File: config.mk
export PLATFORM = ihp-sg13g2
export DESIGN_NAME = restador_secuencial
export DESIGN_NICKNAME = d
export VERILOG_FILES = /design/src/rtl/restador_pkg.sv /design/src/rtl/restador_slice.sv /design/src/rtl/restador_secuencial.sv
export SDC_FILE = /design/constraint.sdc
export NUM_CORES = 1
export LEC_CHECK = 0
export BUFFER_PORTS_ARGS = -buffer_cell sg13g2_buf_2
export CORE_MARGIN = 20
export CORE_UTILIZATION = 55
export DETAILED_ROUTE_END_ITERATION = 16
export HOLD_SLACK_MARGIN = 0.15
export PLACE_DENSITY_LB_ADDON = 0.15
export SETUP_SLACK_MARGIN = 0.4
export SYNTH_ARGS = -nofsm -noshare
export SYNTH_HDL_FRONTEND = slang
export SYNTH_SLANG_ARGS = --single-unit
File: constraint.sdc
create_clock -name clk -period 2.7 [get_ports clk]
set_input_delay 0.405 -clock clk [delete_from_list [all_inputs] [get_ports clk]]
set_output_delay 0.405 -clock clk [all_outputs]
set_load 0.1 [all_outputs]
File: src/rtl/restador_pkg.sv
// Shared types and helpers for the multi-cycle subtraction controller.
package restador_pkg;

  typedef enum logic [1:0] {
    IDLE = 2'd0,
    RUN  = 2'd1,
    DONE = 2'd2
  } state_t;

  typedef struct packed {
    logic n;
    logic z;
    logic c;
    logic v;
  } flags_t;

  // Signed overflow of a - b, judged from the MSBs of the operands and result.
  function automatic logic calc_v(input logic a_msb, input logic b_msb, input logic d_msb);
    return (a_msb ^ b_msb) & (a_msb ^ d_msb);
  endfunction

endpackage

File: src/rtl/restador_slice.sv
// Combinational N-bit subtract slice: {bout, s} = a - b - bin, computed N+1 bits wide.
module restador_slice #(
  parameter int N = 4
) (
  input  logic [N-1:0] a,
  input  logic [N-1:0] b,
  input  logic         bin,
  output logic [N-1:0] s,
  output logic         bout
);

  // The extra top bit ends up set exactly when the slice needs to borrow.
  assign {bout, s} = {1'b0, a} - {1'b0, b} - {{N{1'b0}}, bin};

endmodule

File: src/rtl/restador_secuencial.sv
// Multi-precision subtractor: one N-bit slice reused for W/N cycles, LSB slice first,
// with the borrow chained between cycles; flags match a single-shot W-bit subtractor.
module restador_secuencial
  import restador_pkg::*;
#(
  parameter int N = 4,
  parameter int W = 16
) (
  input  logic         clk,
  input  logic         rst_n,
  input  logic         start_valid,
  output logic         start_ready,
  input  logic [W-1:0] a,
  input  logic [W-1:0] b,
  input  logic         borrow_in,
  output logic         res_valid,
  input  logic         res_ready,
  output logic [W-1:0] dif,
  output logic         flag_n,
  output logic         flag_z,
  output logic         flag_c,
  output logic         flag_v,
  output logic         busy
);

  localparam int K     = W / N;
  localparam int IDX_W = (K > 1) ? $clog2(K) : 1;
  localparam logic [IDX_W-1:0] LAST = IDX_W'(K - 1);

  if ((N < 1) || ((W % N) != 0)) begin : g_bad_width
    $error("restador_secuencial: W (%0d) must be a positive multiple of N (%0d)", W, N);
  end

  state_t           state, state_nx;
  logic [IDX_W-1:0] idx;
  logic [W-1:0]     a_r, b_r, dif_acc, dif_next, dif_r;
  logic             borrow_reg, z_acc;
  flags_t           flags_r;

  logic [N-1:0]     s;
  logic             bout;
  logic             accept, last_slice;

  assign accept     = start_valid & start_ready;
  assign last_slice = (idx == LAST);

  restador_slice #(.N(N)) u_slice (
    .a    (a_r[idx*N +: N]),
    .b    (b_r[idx*N +: N]),
    .bin  (borrow_reg),
    .s    (s),
    .bout (bout)
  );

  // NOTE: sequential state uses non-blocking assignments so every register samples
  // pre-edge values, independent of the order of statements or processes.
  always_ff @(posedge clk or negedge rst_n) begin
    if (!rst_n) state <= IDLE;
    else        state <= state_nx;
  end

  // NOTE: every signal driven here gets a default first, so no path can infer a latch.
  always_comb begin
    state_nx = state;
    case (state)
      IDLE:    if (accept) state_nx = RUN;
      RUN:     if (last_slice) state_nx = DONE;
      DONE:    if (res_ready) state_nx = IDLE;
      default: state_nx = IDLE;
    endcase
  end

  // Partial difference with the current slice merged in; only published on the last slice.
  always_comb begin
    dif_next = dif_acc;
    dif_next[idx*N +: N] = s;
  end

  always_ff @(posedge clk or negedge rst_n) begin
    if (!rst_n) begin
      idx        <= '0;
      a_r        <= '0;
      b_r        <= '0;
      borrow_reg <= 1'b0;
      z_acc      <= 1'b0;
      dif_acc    <= '0;
      dif_r      <= '0;
      flags_r    <= '0;
    end else begin
      case (state)
        IDLE: begin
          if (accept) begin
            a_r        <= a;
            b_r        <= b;
            borrow_reg <= borrow_in;
            idx        <= '0;
            z_acc      <= 1'b1;
          end
        end
        RUN: begin
          dif_acc    <= dif_next;
          borrow_reg <= bout;
          z_acc      <= z_acc & (s == '0);
          if (last_slice) begin
            dif_r     <= dif_next;
            flags_r.n <= s[N-1];
            flags_r.z <= z_acc & (s == '0);
            flags_r.c <= ~bout;
            flags_r.v <= calc_v(a_r[W-1], b_r[W-1], s[N-1]);
          end else begin
            idx <= idx + IDX_W'(1);
          end
        end
        default: ;
      endcase
    end
  end

  assign start_ready = (state == IDLE);
  assign res_valid   = (state == DONE);
  assign busy        = (state != IDLE);
  assign dif         = dif_r;
  assign flag_n      = flags_r.n;
  assign flag_z      = flags_r.z;
  assign flag_c      = flags_r.c;
  assign flag_v      = flags_r.v;

endmodule

---- Word level (Yosys, flattened, before mapping) ----
Cells that the tools add are included.
storage, ports and cells
  register bits ........................... 74
  output and inout bits ................... 23
  word-level logic and storage cells ...... 54
cells by class
  add/subtract/negate cells ............... 4
  eq/ne operators ......................... 7
  shift operators ......................... 4
  mux-type cells .......................... 12
  bitwise operators ....................... 6
  reductions and logical operators ........ 9
operator list
  kind                                                    number
  negator 4 -> 34 bit                                     1
  variable shift 4 x 34 -> 16 bit (first input constant)  1
  variable part select 4 x 34 -> 16 bit                   1
  variable part select 16 x 5 -> 4 bit                    2
  bitwise mux 16 bit                                      1
  two-way mux 2 bit                                       5
  case mux 2 bit (3 select lines)                         1
  AND reduction 2 bit                                     3
  AND reduction 3 bit                                     2
  subtractor 4 x 4 -> 5 bit                               1
  subtractor 5 x 1 -> 5 bit                               1
  equality test 2 bit (second input constant)             2
  logical NOT 4 bit                                       1
  inequality test 2 x 1 -> 1 bit (second input constant)  2
  inequality test 2 bit (second input constant)           2
  case mux 1 bit (2 select lines)                         2
  case mux 2 bit (2 select lines)                         1
  nonzero test 2 bit                                      2
  AND 1 bit                                               3
  adder 2 x 1 -> 2 bit (second input constant)            1
  equality test 2 x 1 -> 1 bit (second input constant)    1
  logical NOT 2 bit                                       1
  two-way mux 1 bit                                       2
  XOR 1 bit                                               2
  NOT 1 bit                                               1

---- Logic depth before layout (Yosys ltp) ----
Gate-level depths: netlist of the first run.
  depth after elaboration ................. 6
  mapped depth ............................ 9
  gate-level depth less buffers ........... 6

---- Modules after synthesis ----
Synthesis of the first run repeated with hierarchy kept, for this count alone.
unflattened totals
  cell total of the unflattened synthesis .. 212
  area total of the unflattened synthesis .. 5711.6 µm²
modules (own cells, without submodules)
  module               times used  cells an instance  area an instance (µm²)
  restador_secuencial  1           188                5461.2
  restador_slice       1           24                 250.3

---- Least setup slack after synthesis of the first run ----
No wires, ideal clock.
  kind .................................... register -> output
  from .................................... register state[0]
  to ...................................... output port busy
  arrival time ............................ 1.533 ns
  path slack .............................. 0.762 ns
  cell stages (with the launch flop) ...... 3
  cells stage by stage .................... dfrbpq_1 nor2_1 inv_1
between the ends
  longest elaborated chain between the ends .. 1
ends and longest elaborated chain
  element                 line                        RTL
  from (decl)             restador_secuencial.sv:34   state_t state, state_nx;
  from (signal assigned)  restador_secuencial.sv:59   else state <= state_nx;
  nonzero test 2 bit      restador_secuencial.sv:121  assign busy = (state != IDLE);
  to (decl)               restador_secuencial.sv:23   output logic busy
No other way between the ends.

---- Worst setup path after layout of the first run ----
  from .................................... register idx[0]
  to ...................................... register dif_r[15] (netlist: dif[15])
between the ends
  longest elaborated chain between the ends .. 5
ends and longest elaborated chain
  element                                                  line                                                  RTL
  from (decl)                                              restador_secuencial.sv:35                             logic [IDX_W-1:0] idx;
  from (signal assigned)                                   restador_secuencial.sv:111                            idx <= idx + IDX_W'(1);
  variable part select 16 x 5 -> 4 bit (on tied branches)  restador_secuencial.sv:48, restador_secuencial.sv:49
  subtractor 4 x 4 -> 5 bit                                restador_slice.sv:13                                  assign {bout, s} = {1'b0, a} - {1'b0, b} - {{N{1'b0}}, bin};
  subtractor 5 x 1 -> 5 bit                                restador_slice.sv:13
  variable part select 4 x 34 -> 16 bit                    restador_secuencial.sv:76                             dif_next[idx*N +: N] = s;
  bitwise mux 16 bit                                       restador_secuencial.sv:76
  to (signal assigned)                                     restador_secuencial.sv:105                            dif_r <= dif_next;
  to (decl)                                                restador_secuencial.sv:36                             logic [W-1:0] a_r, b_r, dif_acc, dif_next, dif_r;
Parallel ways exist; a longest one is shown, timed or not.
A chain may end at the register's enable or synchronous reset.

==> reports/summary.txt, run 1 <==
status - complete, but fails checks
failing checks - fanout limit
final setup fails - 0
average size of a mapped cell - 25.02 µm²
warnings from Yosys - 1
number of max-cap violations - 0
Residual DRC - 0
CP startpoint kind - register
Synth cell types - 31
CTS buffer count - 17
Max Clock Skew - 0.004375 ns
final period utilization - 68.92%
setup TNS - 0 ns
non-filler cells, final - 325
Post-CTS Resized - 0
fmax - 537.4 MHz
Row Count - 26
initial antenna violation count - 0
first-pass GRT wire length - 13.61 mm
fin crit period - 1.861 ns
CP delay by family, top - simple AND/OR/NAND/NOR gates
CP max FO - 8
DR iter-0 viols - 50
Worst-path clk slew - 0.03 ns
nets - 354
post-route Metal2 wirelength - 4.827 mm
vias in the first global route - 2079
Data required, critical path - 2.90 ns
CP endpoint kind - register
GRT Total Usage - 6.289%
post-synthesis sequential area ratio - 59.32%
synthesis-to-layout area growth - 16.16%
Worst Path Buf+Inv - 1
Metal3 Routed Length - 3.809 mm
Max-slew headroom - 80.70%
CTS tree - built
Die Width - 142.5 µm
post-detailed-route count of antenna-violating nets - 0
Die Ht - 142.5 µm
max-slew violations - 0
top-level port count - 60
Hold-fix buffers, CTS - 0
Post-Synthesis Cell Area - 0.005781 mm²
Setup Fix Bufs, Post-CTS - 0
Hold Crit Depth - 2
Overflow after GRT - 0
Slew @ Worst Pin - 0.4839 ns
# port buffers - 59
clk root buf - buf_4
core area - 0.01005 mm²
Routability Congestion - 0.5214
Initial Util - 57.53%
critical path depth - 7
drt total wl - 8.757 mm
via count - 1938
share of layout cells above drive strength 1 - 27.38%
CTS H-Tree Depth - 4
Final Hold Vio Count - 0
critical setup path kind - register to register
TAP cells - 0
Routed wire per std cell - 26.94 µm
DRT Pass-1 Iters - 4
RSZ-0062 raised after global routing - no
syn_nets - 268
pin count of the biggest net entering global routing - 17
Primary FF master, synth - dfrbpq_1
worst hold path type - primary input to register
Mapped Cells - 231
Worst-Skew Late Latency - 0.33 ns
placed insts - 298
crit path cell chain - buf_1 -> mux4_1 -> nand2b_2 -> a221oi_1 -> or3_1 -> and2_1 -> a21oi_2
Seq cells post-synth - 70
hpwl dp - 6.767 mm
Slowest-stage cell, CP - mux4_1
worst r2r path cells - 7
die area - 0.02031 mm²
pins over their fanout limit - 1
slowest cell delay on critical path - 0.35 ns
Critical Path AT - 2.07 ns
WL Metal4 - 120 µm
clock sink total - 70
diode count - 0
routed vias/inst - 5.963
clock tree buffer depth - 2
-- path summary, 6_finish.rpt --
check | startpoint | end | slack, ns
setup reg to reg | idx[0]$_DFFE_PN0P_ | dif[15]$_DFFE_PN0P_ | 0.84
hold reg to reg | flag_z$_DFFE_PN0P_ | flag_z$_DFFE_PN0P_ | 0.29
max in group asynchronous | rst_n | dif[8]$_DFFE_PN0P_ | 1.64
hold / removal | a[2] | a_r[2]$_DFFE_PN0P_ | 0.26
setup / recovery | idx[0]$_DFFE_PN0P_ | dif[15]$_DFFE_PN0P_ | 0.84
min in group asynchronous | rst_n | b_r[8]$_DFFE_PN0P_ | 0.31
-- cells by family after synthesis --
kind of cell	share of synthesized area, %
flops	59.32
xor+xnor	1.758
compound gates	4.143
mux	22.63
simple gates	8.318
buf+inv	3.829
-- cell type report --
class / instances / area, µm²
clock inverters: 10 / 54.43
repair buffers: 79 / 682.2
inverters: 5 / 27.22
fillers: 455 / 3333
clock buffers: 17 / 391.9
multi-input cells: 144 / 2130
flip-flops and latches: 70 / 3429
-- worst register-to-register path: stages, from the launching register on --
cell and delay (ns):
dfrbpq_1 0.27, buf_1 0.34, mux4_1 0.35, nand2b_2 0.14, a221oi_1 0.19, or3_1 0.17, and2_1 0.20, a21oi_2 0.09
-- cells in the final DEF, fill, tap and decap left out, drive strengths merged --
cell	synthesis	routed
mux2	55	55
xor2	3	3
and2	4	4
dfrbpq	70	70
nand2b	6	6
xnor2	4	4
a21oi	11	11
or3	1	1
a21o	3	3
nor2b	6	6
mux4	8	8
nand3b	2	2
nand2	8	8
nor3	3	3
a221oi	1	1
and3	2	2
buf	12	96
nor2	13	13
or2	2	2
nand3	4	4
inv	5	15
o21ai	6	6
nand4	2	2
-- cell usage after synthesis, types with 3 or more instances --
master / count / area [µm²]
dfrbpq_1: 70 / 3429
mux2_1: 52 / 943.5
nor2_1: 13 / 94.35
mux4_1: 8 / 304.8
buf_1: 7 / 50.80
nand2_1: 7 / 50.80
a21oi_2: 6 / 87.09
nor2b_1: 6 / 54.43
o21ai_1: 6 / 54.43
a21oi_1: 5 / 45.36
inv_1: 5 / 27.22
nand2b_1: 5 / 45.36
and2_1: 4 / 36.29
nand3_1: 4 / 36.29
xnor2_1: 4 / 58.06
a21o_1: 3 / 38.10
mux2_2: 3 / 59.88
xor2_1: 3 / 43.55
-- metal layers --
metal | up-vias | share of wire, % | global-route usage, %
Metal3 | 17 | 43 | 9.594
Metal2 | 855 | 55 | 16.39
Metal4 | 0 | 1.4 | 0
Metal1 | 1066 | - | -
Metal5 | - | 0 | 0
-- per-stage QoR --
step,hold slack (ns),cell area [µm²],util (%),worst slack [ns]
floorplan,0.2814,5781,-,0.7624
global placement,0.2891,6269,62.39,0.9090
detailed placement,0.2801,6269,62.39,0.8416
CTS,0.2482,6715,66.83,0.8018
global route,0.2326,6715,66.83,0.7217
finish,0.2635,6715,66.83,0.8391
Power of run 1 is not shown: default switching activity piles up to over one toggle a cycle in this logic, so the estimate is an artifact.
==> run 2, diff against run 1 <==
clock period = 1.8 ns   (was 2.7 ns; I/O delays follow)
==> run 2 against run 1 <==
Effect of this change: fmax is 32% higher; sequential share of layout area is 5.3 points lower; die area stayed put; critical path depth is 1 higher; flip-flop and latch count stayed put; global-route usage is 0.82 points higher; final cell count is 17% higher; register-to-register slack worse by 0.45 ns; non-clock buffer count is 55 higher; final area is 12% higher; first-iteration DRC count is 120% higher; the flow still finishes with violations (fanout limit); highest routed layer unchanged.
==> reports/summary.txt, run 2 (same netlist as run 1, synthesis figures left out) <==
leading cell type in the layout, fill and taps excluded - dfrbpq_1
Die Width - 142.5 µm (unchanged)
share of layout cells above drive strength 1 - 27.63% (+0.25 points)
max-slew violations - 0 (unchanged)
Slowest-stage cell, CP - mux4_1
Overflow after GRT - 0 (unchanged)
synthesis-to-layout area growth - 29.88%
status - complete, but fails checks
crit path cell chain - buf_2 -> mux4_1 -> xor2_1 -> xnor2_1 -> buf_4 -> nor3_2 -> nand4_1 -> o21ai_1
drt total wl - 10.09 mm (+15%)
diode count - 0 (unchanged)
Row Count - 26 (unchanged)
top-level port count - 60 (unchanged)
Data required, critical path - 2.00 ns (-0.90 ns)
worst hold path type - primary input to register
CP startpoint kind - register
Initial Util - 57.53% (unchanged)
fmax - 710.4 MHz (+32%)
DR iter-0 viols - 108 (+120%)
nets - 409 (+16%)
Max-slew headroom - 82.59% (+1.9 points)
Max Clock Skew - 0.002448 ns (-0.001926 ns)
commonest cells after routing, fill and taps aside - dfrbpq_1, buf_2, mux2_1
GRT Total Usage - 7.112% (+0.82 points)
vias in the first global route - 2298 (+11%)
Routed wire per std cell - 26.56 µm (-1.4%)
Critical Path AT - 1.61 ns (-0.46 ns)
DRT Pass-1 Iters - 4 (unchanged)
pin count of the biggest net entering global routing - 17 (unchanged)
CP endpoint kind - register
initial antenna violation count - 0 (unchanged)
final period utilization - 78.20% (+9.3 points)
Die Ht - 142.5 µm (unchanged)
clock sink total - 70 (unchanged)
Worst-path clk slew - 0.03 ns (about the same)
Worst-Skew Late Latency - 0.33 ns (about the same)
clk root buf - buf_4
failing checks - fanout limit
Slew @ Worst Pin - 0.4364 ns (-0.04744 ns)
CTS H-Tree Depth - 4 (unchanged)
pins over their fanout limit - 1 (unchanged)
setup TNS - 0 ns (unchanged)
first-pass GRT wire length - 15.54 mm (+14%)
CP max FO - 5 (-3)
Metal3 Routed Length - 4.029 mm (+5.8%)
core area - 0.01005 mm² (unchanged)
Final Hold Vio Count - 0 (unchanged)
routed vias/inst - 5.755 (-3.5%)
via count - 2187 (+13%)
CTS tree - built
Routability Congestion - 0.5107 (-2.1%)
slowest cell delay on critical path - 0.26 ns (-0.09 ns)
fin crit period - 1.408 ns (-0.4533 ns)
final setup fails - 0 (unchanged)
CTS buffer count - 17 (unchanged)
post-detailed-route count of antenna-violating nets - 0 (unchanged)
number of max-cap violations - 0 (unchanged)
critical setup path kind - register to register
clock tree buffer depth - 2 (unchanged)
post-route Metal2 wirelength - 5.831 mm (+21%)
WL Metal4 - 231 µm (+93%)
Residual DRC - 0 (unchanged)
hpwl dp - 7.224 mm (+6.8%)
die area - 0.02031 mm² (unchanged)
# port buffers - 59 (unchanged)
TAP cells - 0 (unchanged)
RSZ-0062 raised after global routing - yes
run 2: layout make-up:
| type | instances | area (µm²) |
|---|---|---|
| Inverter | 5 | 27.22 |
| Multi-Input combinational cell | 144 | 2143 |
| Timing Repair Buffer | 134 | 1459 |
| Fill cell | 415 | 2540 |
| Sequential cell | 70 | 3433 |
| Clock inverter | 10 | 54.43 |
| Clock buffer | 17 | 391.9 |
run 2: metal layers:
metal | up-vias | part of all wire (%) | global-route usage (%)
Metal3 | 34 | 40 | 9.929
Metal1 | 1181 | - | -
Metal5 | - | 0 | 0
Metal4 | 0 | 2.3 | 0
Metal2 | 972 | 58 | 19.75
run 2: worst paths after layout:
path                               startpoint            endpoint  slack (ns)  cells past startpoint
setup / recovery           idx[0]$_DFFE_PN0P_  flag_z$_DFFE_PN0P_        0.39                      8
hold / removal                    start_valid  idx[1]$_DFFE_PN0P_        0.23                      4
setup reg to reg           idx[0]$_DFFE_PN0P_  flag_z$_DFFE_PN0P_        0.39                      8
hold reg to reg            flag_z$_DFFE_PN0P_  flag_z$_DFFE_PN0P_        0.31                      2
max in group asynchronous               rst_n  dif[1]$_DFFE_PN0P_        0.65                      5
min in group asynchronous               rst_n  a_r[7]$_DFFE_PN0P_        0.52                      2
run 2: repair_timing:
item | in CTS | in global routing
cloned | 0 | 0
hold buffers | 34 | 0
pin swaps | 8 | 11
endpoints found under the setup margin | 19 | 19
setup buffers | 6 | 5
endpoints found under the hold margin | 36 | 0
gates resized for setup | 8 | 2
run 2: stage by stage:
stage                     instances  hold WS, ns  worst slack (ns)  utilization [%]  instance area [µm²]
after floorplan                 231       0.2814            0.4423                -                 5784
after global placement          307       0.2897            0.2676            63.45                 6376
after detailed placement        308       0.2981            0.2036            63.52                 6383
after CTS                       375       0.2119            0.4087            74.18                 7454
after global routing            380       0.2264            0.3037            74.72                 7508
final                           380       0.2315            0.3924            74.72                 7508
run 2: worst max-delay path: cells and delay by family (launching register included):
family,cells,cell delay (ns)
XOR/XNOR,2,0.26
flip-flops,1,0.23
buffers and inverters,2,0.21
AO/OA/AOI/OAI,1,0.11
AND/OR/NAND/NOR,2,0.22
multiplexers,1,0.26
Power of run 2 is left out for the same reason.
==> run 3, diff against run 2 <==
CORE_UTILIZATION = 50   (was 55)
clock period = 1.2 ns   (was 1.8 ns; I/O delays follow)
==> run 3 against run 2 <==
Effect of this change: the run ends with fanout limit, setup timing unresolved; non-clock buffer count up 83; clock skew up 0.0074 ns; fmax down 5.7%; final cell count up 23%; sequential share of layout area down 8.4 points; wire length up 25%.
==> reports/summary.txt, run 3 (same netlist as run 1, synthesis figures left out) <==
RSZ-0062 raised after global routing - yes
number of max-cap violations - 0 (unchanged)
status - complete, but fails checks
Metal3 Routed Length - 4.589 mm (+14%)
post-detailed-route count of antenna-violating nets - 0 (unchanged)
Die Width - 147.5 µm (+3.5%)
worst reg2reg startpoint - idx[0]$_DFFE_PN0P_
diode count - 0 (unchanged)
Routed wire per std cell - 27.04 µm (+1.8%)
fmax - 670.1 MHz (-5.7%)
crit path from - idx[0]$_DFFE_PN0P_
final hold slack - 0.1705 ns (-0.06107 ns)
TAP cells - 0 (unchanged)
Worst Setup Slack, final - -0.2924 ns (-0.6848 ns)
CP max FO - 7 (+2)
Row Count - 27 (+3.8%)
routed vias/inst - 5.346 (-7.1%)
share of layout cells above drive strength 1 - 31.62% (+4.0 points)
critical setup path kind - register to register
final core occ - 85.15% (+10 points)
DRT Pass-1 Iters - 4 (unchanged)
pin count of the biggest net entering global routing - 17 (unchanged)
drt total wl - 12.66 mm (+25%)
Critical Path Sink - flag_z$_DFFE_PN0P_
post-route Metal2 wirelength - 7.678 mm (+32%)
pins over their fanout limit - 1 (unchanged)
vias in the first global route - 2621 (+14%)
fin crit period - 1.492 ns (+0.08481 ns)
core area - 0.01092 mm² (+8.7%)
worst hold path type - primary input to register
via count - 2502 (+14%)
# port buffers - 59 (unchanged)
synthesis-to-layout area growth - 60.92%
Initial Util - 52.91% (-4.6 points)
commonest cells after routing, fill and taps aside - buf_1, mux2_1, buf_2
Max Clock Skew - 0.009804 ns (+0.007355 ns)
Slew @ Worst Pin - 0.2041 ns (-0.2324 ns)
die area - 0.02176 mm² (+7.1%)
clk root buf - buf_4
Final Hold Vio Count - 0 (unchanged)
worst r2r path cells - 8 (unchanged)
GRT Total Usage - 7.933% (+0.82 points)
Critical Path AT - 1.71 ns (+0.10 ns)
top-level port count - 60 (unchanged)
Overflow after GRT - 0 (unchanged)
CP startpoint kind - register
hpwl dp - 7.779 mm (+7.7%)
r2r setup slk - -0.29 ns (-0.68 ns)
leading cell type in the layout, fill and taps excluded - buf_1
max-slew violations - 0 (unchanged)
Fillers - 318 (-23%)
CP endpoint kind - register
failing checks - fanout limit, setup timing
first-pass GRT wire length - 18.50 mm (+19%)
clock tree buffer depth - 2 (unchanged)
Routability Congestion - 0.5084 (-0.45%)
CTS H-Tree Depth - 4 (unchanged)
WL Metal4 - 388 µm (+68%)
DR iter-0 viols - 133 (+23%)
nets - 492 (+20%)
final setup fails - 22 (+22)
Residual DRC - 0 (unchanged)
Worst-Skew Late Latency - 0.34 ns (about the same)
initial antenna violation count - 0 (unchanged)
CTS buffer count - 17 (unchanged)
final period utilization - 124.4% (+46 points)
Data required, critical path - 1.41 ns (-0.59 ns)
reg2reg end - flag_z$_DFFE_PN0P_
clock sink total - 70 (unchanged)
CTS tree - built
Die Ht - 147.5 µm (+3.5%)
Max-slew headroom - 91.86% (+9.3 points)
Worst-path clk slew - 0.03 ns (about the same)
## run 3: changes by cell type in the layout (fill, tap and decap cells not counted), moves of 2 or more
cell	before	now
inv_1	15	13
dfrbpq_2	2	24
buf_2	64	47
buf_16	0	26
nor2_2	1	3
buf_1	30	101
dfrbpq_1	68	46
dlygate4sd3_1	34	36
nor2_1	12	10
buf_4	5	3
buf_8	18	26
## run 3: final cells by class
class / instances / area [µm²] / share of cell area, %
clock buffer: 22 / 428.2 / 4.603
clock inverter: 10 / 54.43 / 0.5851
inverter: 5 / 34.47 / 0.3706
multi-input combinational: 144 / 2157 / 23.19
sequential: 70 / 3473 / 37.33
timing repair buffer: 217 / 3155 / 33.92
## run 3: how the worst min path moves through the flow
stage	slack, ns	depth (start not counted)	end	start
after global placement	0.29	2	flag_z$_DFFE_PN0P_	flag_z$_DFFE_PN0P_
after floorplan	0.28	0	a_r[0]$_DFFE_PN0P_	rst_n
after global routing	0.14	5	z_acc$_DFFE_PN0P_	start_valid
final	0.17	4	state[0]$_DFFE_PN0P_	start_valid
after detailed placement	0.30	2	flag_z$_DFFE_PN0P_	flag_z$_DFFE_PN0P_
after CTS	0.15	5	z_acc$_DFFE_PN0P_	start_valid
## run 3: worst max-delay path, cell delays in order (launching register included)
cell and delay, ns:
dfrbpq_2 0.24, buf_2 0.13, mux4_1 0.25, nand2b_1 0.12, xnor2_1 0.13, buf_1 0.10, nor3_2 0.08, nand4_1 0.19
o21ai_1 0.13
## run 3: per-stage QoR
stage                     worst slack, ns  instance area [µm²]  setup TNS (ns)  std cells
final                             -0.2924                 9302          -4.003        468
after CTS                         -0.1920                 9121          -2.974        452
after detailed placement          -0.2165                 6717          -3.107        352
after global routing              -0.3643                 9302          -5.292        468
after floorplan                   -0.1536                 5862          -1.258        231
after global placement            -0.1692                 6717          -2.542        352
## run 3: what timing repair did
item / 4_1_cts / 5_1_grt
pin swaps: 6 / 9
resized for setup: 122 / 7
setup endpoints to repair: 88 / 91
gates cloned: 0 / 0
hold buffers: 36 / 0
setup buffers: 32 / 16
endpoints found under the hold margin: 37 / 0
## run 3: routing by layer
metal | up-vias | GRT usage [%] | part of all wire (%)
Metal4 | 0 | 0.06394 | 3.1
Metal5 | - | 0 | 0
Metal3 | 51 | 10.27 | 36
Metal2 | 1107 | 23.04 | 61
Metal1 | 1344 | - | -
Power of run 3 is left out for the same reason.
